## src/rtl/axis_tx_framer.sv

```systemverilog
// AXI-Stream transmit framer: turns a byte-length descriptor plus payload words into one
// AXI-Stream frame with tkeep/tlast, a registered output stage and a transmitted-frame counter.
module axis_tx_framer #(
  parameter int unsigned DATA_WIDTH = 64,
  parameter int unsigned LEN_WIDTH  = 16,
  parameter int unsigned CNT_WIDTH  = 32
) (
  input  logic                  clk,
  input  logic                  rst_n,
  input  logic                  desc_valid,
  output logic                  desc_ready,
  input  logic [LEN_WIDTH-1:0]  desc_len,
  input  logic                  pld_valid,
  output logic                  pld_ready,
  input  logic [DATA_WIDTH-1:0] pld_data,
  output logic                  tvalid,
  output logic [DATA_WIDTH-1:0] tdata,
  output logic [DATA_WIDTH/8-1:0] tkeep,
  output logic                  tlast,
  input  logic                  tready,
  output logic                  busy,
  output logic [CNT_WIDTH-1:0]  frame_cnt,
  output logic                  zero_len_err
);

  localparam int unsigned KW = DATA_WIDTH / 8;

  localparam logic [0:0] StIdle   = 1'b0;
  localparam logic [0:0] StStream = 1'b1;

  logic [0:0]            state_q, state_d;
  logic [LEN_WIDTH-1:0]  beats_q, beats_d;
  logic [KW-1:0]         keep_last_q, keep_last_d;
  logic                  tvalid_q, tvalid_d;
  logic [DATA_WIDTH-1:0] tdata_q, tdata_d;
  logic [KW-1:0]         tkeep_q, tkeep_d;
  logic                  tlast_q, tlast_d;
  logic [CNT_WIDTH-1:0]  cnt_q, cnt_d;
  logic                  zle_q, zle_d;

  logic                  desc_fire, pld_fire, beat_done, last_beat;
  logic [LEN_WIDTH-1:0]  len_rem, n_beats;
  logic [KW-1:0]         len_keep;

  // Ready outputs are forced low while reset is asserted.
  assign desc_ready = rst_n && (state_q == StIdle);
  assign pld_ready  = rst_n && (state_q == StStream) && (!tvalid_q || tready);

  assign desc_fire = desc_valid && desc_ready;
  assign pld_fire  = pld_valid && pld_ready;
  assign beat_done = tvalid_q && tready;
  assign last_beat = (beats_q == LEN_WIDTH'(1));

  assign len_rem = desc_len % LEN_WIDTH'(KW);
  assign n_beats = desc_len / LEN_WIDTH'(KW) + LEN_WIDTH'(len_rem != '0);

  always_comb begin
    len_keep = '1;
    if (len_rem != '0) begin
      for (int i = 0; i < KW; i++) begin
        len_keep[i] = (LEN_WIDTH'(i) < len_rem);
      end
    end
  end

  always_comb begin
    state_d     = state_q;
    beats_d     = beats_q;
    keep_last_d = keep_last_q;
    tvalid_d    = tvalid_q;
    tdata_d     = tdata_q;
    tkeep_d     = tkeep_q;
    tlast_d     = tlast_q;
    zle_d       = 1'b0;
    cnt_d       = cnt_q + CNT_WIDTH'(beat_done && tlast_q);

    case (state_q)
      StIdle: begin
        if (desc_fire) begin
          if (desc_len == '0) begin
            zle_d = 1'b1;
          end else begin
            beats_d     = n_beats;
            keep_last_d = len_keep;
            state_d     = StStream;
          end
        end
      end
      StStream: begin
        if (pld_fire) begin
          beats_d = beats_q - LEN_WIDTH'(1);
          if (last_beat) state_d = StIdle;
        end
      end
      default: state_d = StIdle;
    endcase

    // A new load overrides the drain so back-to-back beats have no bubble.
    if (pld_fire) begin
      tvalid_d = 1'b1;
      tdata_d  = pld_data;
      tlast_d  = last_beat;
      tkeep_d  = last_beat ? keep_last_q : '1;
    end else if (beat_done) begin
      tvalid_d = 1'b0;
      tdata_d  = '0;
      tkeep_d  = '0;
      tlast_d  = 1'b0;
    end
  end

  always_ff @(posedge clk) begin
    if (!rst_n) begin
      state_q     <= StIdle;
      beats_q     <= '0;
      keep_last_q <= '0;
      tvalid_q    <= 1'b0;
      tdata_q     <= '0;
      tkeep_q     <= '0;
      tlast_q     <= 1'b0;
      cnt_q       <= '0;
      zle_q       <= 1'b0;
    end else begin
      state_q     <= state_d;
      beats_q     <= beats_d;
      keep_last_q <= keep_last_d;
      tvalid_q    <= tvalid_d;
      tdata_q     <= tdata_d;
      tkeep_q     <= tkeep_d;
      tlast_q     <= tlast_d;
      cnt_q       <= cnt_d;
      zle_q       <= zle_d;
    end
  end

  assign tvalid       = tvalid_q;
  assign tdata        = tdata_q;
  assign tkeep        = tkeep_q;
  assign tlast        = tlast_q;
  assign busy         = (state_q != StIdle) || tvalid_q;
  assign frame_cnt    = cnt_q;
  assign zero_len_err = zle_q;

endmodule
```

## config.mk

```make
export PLATFORM = asap7
export DESIGN_NAME = axis_tx_framer
export DESIGN_NICKNAME = d
export VERILOG_FILES = /design/src/rtl/axis_tx_framer.sv
export SDC_FILE = /design/constraint.sdc
export NUM_CORES = 1
export LEC_CHECK = 0
export ABC_AREA = 1
export ABC_CLOCK_PERIOD_IN_PS = 180
export BUFFER_PORTS_ARGS = -buffer_cell BUFx2_ASAP7_75t_R
export CORE_AREA = 1.5 1.5 18.4 18.6
export CORNER = BC
export CTS_CLUSTER_SIZE = 24
export DETAILED_ROUTE_END_ITERATION = 16
export DIE_AREA = 0 0 19.9 20.1
export SLEW_MARGIN = 15
export SYNTH_ARGS = -nofsm -noshare
export SYNTH_HDL_FRONTEND = slang
export SYNTH_SLANG_ARGS = --single-unit
export TNS_END_PERCENT = 100
```

## constraint.sdc

```tcl
# times in ps, capacitances in fF
create_clock -name clk -period 180 [get_ports clk]
set_input_delay 36 -clock clk [delete_from_list [all_inputs] [get_ports clk]]
set_output_delay 36 -clock clk [all_outputs]
set_load 2 [all_outputs]
```

; Yosys cells after proc, flatten, opt, wreduce, memory -nomap -nowiden
; Cells that the tools add are included.
[word_totals]
reg_bits = 132
latchBits = 0
mem_bits_rw = 0
mem_bits_ro = 0
input_bits = 85
output_inout_bits = 110
word_cells = 63
mem_count = 0
[op_classes]
add_sub_neg = 3
n_mul = 0
div = 0
n_lt_le_gt_ge = 8
eq_ne = 4
n_shift = 0
muxes = 19
n_bitwise = 4
n_reduce_logical = 16
[ops]
columns = cell, n
row1 = two-way mux 64 bit, 2
row2 = two-way mux 16 bit, 3
row3 = adder 32 x 1 -> 32 bit, 1
row4 = two-way mux 8 bit, 4
row5 = one-hot mux 16 bit (2 select lines), 1
row6 = "equality test 16 x 1 -> 1 bit, second input constant", 1
row7 = zero test 16 bit, 1
row8 = nonzero test 16 bit, 1
row9 = "subtractor 16 x 1 -> 16 bit, second input constant", 1
row10 = adder 13 x 1 -> 14 bit, 1
row11 = "< comparator 3 bit, first input constant", 4
row12 = two-way mux 1 bit, 8
row13 = logical AND 1 bit, 7
row14 = "< comparator 1 x 3 -> 1 bit, first input constant", 2
row15 = "< comparator 2 x 3 -> 1 bit, first input constant", 2
row16 = AND reduction 3 bit, 2
row17 = "!= test 2 bit, second input constant", 2
row18 = inverter 1 bit, 4
row19 = OR reduction 3 bit, 1
row20 = logical OR 1 bit, 2
row21 = "!= test 2 x 1 -> 1 bit, second input constant", 1
row22 = one-hot mux 1 bit (2 select lines), 1
row23 = nonzero test 2 bit, 1
row24 = zero test 1 bit, 1

; Depth between registers and ports, before layout
; Gate-level depths: netlist of run 1.
[depth]
word_depth = 6
depth_mapped = 9
depth_no_buf = 9

; Worst setup path after synthesis of run 1
; No wires, ideal clock.
[synth_path]
kind = flip-flop to flip-flop
startpoint = register tvalid_q (netlist: tvalid)
endpoint = register cnt_q[12] (netlist: frame_cnt[12])
setup_time_ps = 11.7
arrival_time_ps = 186.4
required_time_ps = 168.3
path_slack_ps = -18.1
stages_incl_launch_ff = 8
synth_period_minus_slack_ps = 198.1
cell_sequence = DFFHQNx1 > NOR2x1 > AND3x1 > NAND2x2 > NOR2x2 > NAND2x1 > XOR2x2 > NOR2x1
[synth_via]
elab_chain_cells = 3
[synth_rtl]
columns = item, line
row1 = "start, declared", 34  ; logic tvalid_q, tvalid_d;
row2 = "start signal, assigned", 127  ; tvalid_q <= tvalid_d;
row3 = logical AND 1 bit, 51  ; assign beat_done = tvalid_q && tready;
row4 = logical AND 1 bit, 75  ; cnt_d = cnt_q + CNT_WIDTH'(beat_done && tlast_q);
row5 = adder 32 x 1 -> 32 bit, 75
row6 = "end signal, assigned", 131  ; cnt_q <= cnt_d;
row7 = "end, declared", 38  ; logic [CNT_WIDTH-1:0] cnt_q, cnt_d;
; No other way between the ends.
; A chain may end at the register's enable or synchronous reset.

; Worst setup path in the final report of run 1
[layout_path]
startpoint = register tvalid_q (netlist: tvalid)
endpoint = output pld_ready
[layout_via]
elab_chain_cells = 3
[layout_rtl]
columns = item, line
row1 = zero test 1 bit, 47  ; assign pld_ready = rst_n && (state_q == StStream) && (!tvalid_q || tready);
row2 = logical OR 1 bit, 47
row3 = logical AND 1 bit, 47
row4 = "end, declared", 14  ; output logic pld_ready,
; No other way between the ends.

==> results of run 1 <==
-- stage by stage --
step           setup WS (ps)  cells  hold WS, ps  instance area (um2)  power, uW
6_report               -34.2   1379         3.47                  147       3200
5_1_grt                -41.9   1379       0.0848                  147       3290
4_1_cts                -36.8   1333        0.245                  142       3190
3_5_place_dp           -18.2   1239         33.8                  130       1810
3_3_place_gp           -15.6   1239         33.2                  130       1800
2_1_floorplan          -10.9    864         32.7                  107       1650
-- kinds of logic after synthesis --
logic type                count (synthesis)  synth area share
buffers and inverters                   204             0.106
and+or+nand+nor                         314             0.302
xor gates and xnor gates                 18            0.0272
AOI/OAI and AO/OA                       196             0.204
DFF                                     132             0.362
-- critical path: stages (launching register included) --
cell and delay [ps]:
DFFHQNx2 47, INVx4 9, NAND2x2 7, BUFx3 14, AND2x4 15, BUFx6f 13
BUFx6f 12
-- placed cells by master (no fill, tap or decap), types with 2 or more instances in the layout --
master / instances
AND3x1: 17
AND2x2: 74
OR3x1: 3
AND2x4: 19
NOR2x1: 64
BUFx12: 5
BUFx4f: 2
DFFHQNx1: 124
AND4x1: 14
OAI21x1: 25
XOR2x2: 18
NAND2x2: 11
BUFx6f: 28
INVx2: 19
BUFx2: 237
NAND2x1: 56
AO21x1: 40
AOI21x1: 49
OR4x1: 11
OA21x2: 15
INVx5: 3
INVx4: 3
NOR3x1: 12
DFFHQNx2: 8
BUFx10: 16
NAND3x2: 3
NOR2x2: 13
INVx3: 7
NAND3x1: 15
INVx1: 137
BUFx24: 2
AO32x1: 64
BUFx3: 133
-- state kept, by name (all words and copies together), names as in the netlist, 8 cells and up --
register / cells
tkeep: 8
frame_cnt: 32
keep_last_q: 8
tdata: 64
beats_q: 16
-- what timing repair did --
item / 4_1_cts / 5_1_grt
endpoints found under the hold margin: 30 / 24
cloned: 1 / 7
pin swaps: 28 / 5
setup endpoints to repair: 50 / 135
setup buffers: 34 / 18
gates resized for setup: 42 / 30
hold buffers: 30 / 24
-- area by class of cell --
class | count | area [um2] | area share
multi-input combinational | 530 | 57.8 | 0.394
sequential | 132 | 38.6 | 0.263
timing repair buffer | 399 | 33.2 | 0.226
inverter | 162 | 7.58 | 0.0516
clock buffer | 25 | 5.48 | 0.0373
tap | 124 | 3.62 | 0.0246
clock inverter | 7 | 0.598 | 0.00407
-- report_power, final --
part           internal [uW]  switching [uW]
sequential              1170            21.4
clock                    888             485
combinational            317             322
total                   2370             828
-- synthesized netlist by cell type, types with 16 or more instances --
cell / instances / area (um2)
DFFHQNx1: 132 / 38.5
NAND2x1: 62 / 5.42
AND2x2: 76 / 6.65
NOR2x1: 68 / 5.95
AND3x1: 18 / 1.57
NAND3x1: 16 / 2.57
BUFx2: 28 / 2.04
INVx1: 155 / 6.78
AO21x1: 40 / 3.50
OAI21x1: 24 / 2.80
AO32x1: 64 / 7.46
AOI21x1: 49 / 5.72
AND2x4: 17 / 2.48
XOR2x2: 18 / 2.89
-- how the worst min path moves through the flow --
stage,startpoint,endpoint,cells after the start
3_3_place_gp,keep_last_q[7]$_SDFFE_PN0P_,keep_last_q[7]$_SDFFE_PN0P_,1
5_1_grt,desc_len[1],keep_last_q[5]$_SDFFE_PN0P_,4
4_1_cts,pld_data[12],tdata[12]$_SDFFE_PN0P_,3
6_report,pld_data[53],tdata[53]$_SDFFE_PN0P_,3
3_5_place_dp,keep_last_q[7]$_SDFFE_PN0P_,keep_last_q[7]$_SDFFE_PN0P_,1
2_1_floorplan,keep_last_q[7]$_SDFFE_PN0P_,keep_last_q[7]$_SDFFE_PN0P_,1
-- layer usage --
layer | vias up | share of wire | GRT usage
M1 | 3586 | - | -
M4 | 103 | 0.12 | 0.0307
M5 | 0 | 0.036 | 0.0263
M2 | 4594 | 0.40 | 0.187
M6 | 0 | 0 | 0
M3 | 509 | 0.44 | 0.140
M7 | - | 0 | 0
==> results.cfg, run 1 <==
[outcome]
status = complete, but fails checks
violations = negative setup slack

[place]
gp_congestion = 0.570
io_buffers = 194
dp_hpwl_mm = 1.95

[die]
die_w_um = 19.9
ioPinCount = 195
die_h_um = 20.1
fp-row-count = 62
dieArea_um2 = 400
floorplan.initialDensity = 0.377
core_um2 = 282

[power]
power.density_nw_per_um2 = 21800
ir_worst_vdd_mv = 10.4
p_leak_uw = 0.104

[clock_tree]
clk_path_buf_depth = 2
cts-buffers-inserted = 17
cts.clk_slew.worst_paths_ps = 11
cts_sinks = 132
clk_latency_ps = 63
htree_levels = 4
clockRootBuffer = BUFx4
tritoncts = done

[drt]
dr.first_iter.drc_count = 166
wire_per_inst_um = 1.94
ant_nets = 0
wl_mm = 2.68
firstDrtPassIters = 4
wl_m2_mm = 1.08
route.detailed.drc = 0
num_vias = 8792
dr_wl_m3_mm = 1.19
viasPerCell = 6.38
wl_m4_um = 311

[synth]
syn_inst = 864
ys_seq_area_frac = 0.362
post_synth_num_cell_types = 35
syn-num-nets = 949
synth_async_sr_flop_share = 0
yosysWarnings = 1
ys_ff_latch = 132
synthFlopType = DFFHQNx1
syn_avg_cell_area_um2 = 0.123
synth_area_um2 = 106

[timing]
setup_viol = 113
rsz0062_at_grt = yes
max_freq_mhz = 4670
period_needed_ps = 214
finalHoldViolCount = 0
setup_slack_ps = -34.2
layout_worst_path_cycle_share = 1.19
setup_tns_ps = -1110
maxSlewViolCount = 0
finalClockSkew_ps = 4.88
slew_headroom = 0.531
worstMarginPinSlew_ps = 150

[global_route]
grt_max_degree = 65
gr-total-overflow = 0
grt_pass1_vias = 7910
track_usage = 0.0780
grt_pass1_wl_mm = 4.00

[finish]
layout.nets = 1327
syn2layout_area_growth_pct = 38.1
utilization = 0.521
n_antenna_cell = 0
fill_cells = 1517
drive_above_1_share = 0.496

[setup_path]
r2r-start = tvalid$_SDFFE_PN0P_
crit_fanout = 2
worstRegToRegCells = 10
crit_required_ps = 144
end_kind = primary output
r2r_slack_ps = -17
start_kind = flip-flop
worstPathArrival_ps = 178
critPathKind = reg -> out
rr_endpoint = frame_cnt[23]$_SDFF_PN0_
crit_start = tvalid$_SDFFE_PN0P_
critPathCapture = pld_ready

[run]
drv_cap = 0

[min_path]
hp-class = in -> reg
Power figures use the tool's default switching activity.
==> run 2, diff against run 1 <==
CAP_MARGIN = 20   (was unset)
PLACE_DENSITY = 0.68   (was unset)
==> run 2 against run 1 <==
  * The flow still finishes with violations (negative setup slack)
  * Power increased by 5.5%
  * Non-clock buffer count decreased by 9
  * Largest power group unchanged
  * Clock skew decreased by 1.2 ps
  * Wire length decreased by 1.2%
  * Critical endpoint unchanged
==> results.cfg, run 2 (synthesis gave the netlist of run 1 again) <==
[setup_path]
worstPathArrival_ps = 179
critPathKind = reg -> out
start_kind = flip-flop
crit_required_ps = 144
crit_fanout = 2
end_kind = primary output

[die]
fp-row-count = 62
die_h_um = 20.1
ioPinCount = 195
dieArea_um2 = 400
floorplan.initialDensity = 0.377
core_um2 = 282
die_w_um = 19.9

[run]
drv_cap = 0

[drt]
viasPerCell = 6.48
route.detailed.drc = 0
firstDrtPassIters = 3
wl_m2_mm = 1.01
wl_m4_um = 339
dr.first_iter.drc_count = 157
ant_nets = 0
num_vias = 8860
wire_per_inst_um = 1.94
dr_wl_m3_mm = 1.21
wl_mm = 2.65

[timing]
slew_headroom = 0.637
max_freq_mhz = 4640
setup_slack_ps = -35.4
setup_tns_ps = -1091
worstMarginPinSlew_ps = 116
setup_viol = 116
whs_ps = 3.00
maxSlewViolCount = 0
finalHoldViolCount = 0
period_needed_ps = 215
finalClockSkew_ps = 3.69
layout_worst_path_cycle_share = 1.20
rsz0062_at_grt = yes

[power]
p_leak_uw = 0.106
power.density_nw_per_um2 = 22900
ir_worst_vdd_mv = 8.66

[clock_tree]
tritoncts = done
cts_sinks = 132
cts.clk_slew.worst_paths_ps = 12
clk_latency_ps = 62
htree_levels = 4
cts-buffers-inserted = 17
clk_path_buf_depth = 2
clockRootBuffer = BUFx4

[finish]
mostFrequentLayoutCells = 224 x BUFx2, 138 x BUFx3, 132 x INVx1
drive_above_1_share = 0.502
fill_cells = 1380
final_common_cell = BUFx2
n_antenna_cell = 0
layout.nets = 1317
finalNonFillerCells = 1368
largest_reg_flops = 64
syn2layout_area_growth_pct = 39.0

[place]
post-place-ws_ps = -13.1
dp_hpwl_mm = 1.96
dp.cells = 1238
io_buffers = 194
gp_congestion = 0.568

[outcome]
violations = negative setup slack
status = complete, but fails checks

[global_route]
track_usage = 0.0772
gr-total-overflow = 0
grt_max_degree = 65
grt_pass1_wl_mm = 3.98
grt_pass1_vias = 7886

[min_path]
hp-class = in -> reg
-- run 2: cell types whose count changed in the layout (fill, tap and decap cells not counted), sizes merged --
cell / change
BUF: -7
INV: -3
OAI21: -1
-- run 2: metrics by stage --
stage,cell area [um2],total power [uW],util
floorplan,107,1650,-
global placement,130,1800,0.460
detailed placement,130,1800,0.460
CTS,143,3370,0.506
global route,148,3460,0.524
finish,148,3380,0.524
-- run 2: metal layers --
layer	share of wire	up-vias	track usage
M1	-	3563	-
M2	0.38	4651	0.184
M3	0.46	547	0.143
M4	0.13	99	0.0271
M5	0.037	0	0.0250
M6	0	0	0
M7	0	-	0
-- run 2: critical path, cell delays in order (launching register included) --
cell and delay, ps:
DFFHQNx2 47, INVx4 9, NAND2x2 6, BUFx3 14
AND2x4 14, BUFx6f 13, BUFx6f 12
-- run 2: final cells by class --
class                           count  area, um2  area share
Timing Repair Buffer              390       32.6       0.221
Multi-Input combinational cell    529       58.3       0.394
Tap cell                          124       3.62      0.0245
Sequential cell                   132       38.6       0.261
Clock inverter                      4      0.365     0.00247
Inverter                          162       7.70      0.0521
Clock buffer                       27       6.60      0.0447
-- run 2: timing repair --
item | in CTS | in global routing
setup buffers | 31 | 28
endpoints found under the setup margin | 64 | 138
hold buffers | 29 | 12
endpoints found under the hold margin | 29 | 12
cloned | 1 | 3
resized for setup | 46 | 51
pin swaps | 11 | 19
-- run 2: power breakdown --
| part | leakage [uW] | internal [uW] | switching [uW] |
|---|---|---|---|
| clock network | 0.00677 | 1070 | 483 |
| registers | 0.0221 | 1170 | 23.4 |
| logic | 0.0767 | 313 | 319 |
| total | 0.106 | 2550 | 826 |
-- run 2: final timing paths --
kind	start	end	slack (ps)	cells after the start
worst max-delay path	tvalid$_SDFFE_PN0P_	pld_ready	-35	6
worst min-delay path	pld_data[48]	tdata[48]$_SDFFE_PN0P_	3	3
worst max register to register	tvalid$_SDFFE_PN0P_	frame_cnt[16]$_SDFF_PN0_	-29	10
worst min register to register	keep_last_q[7]$_SDFFE_PN0P_	keep_last_q[7]$_SDFFE_PN0P_	34	1
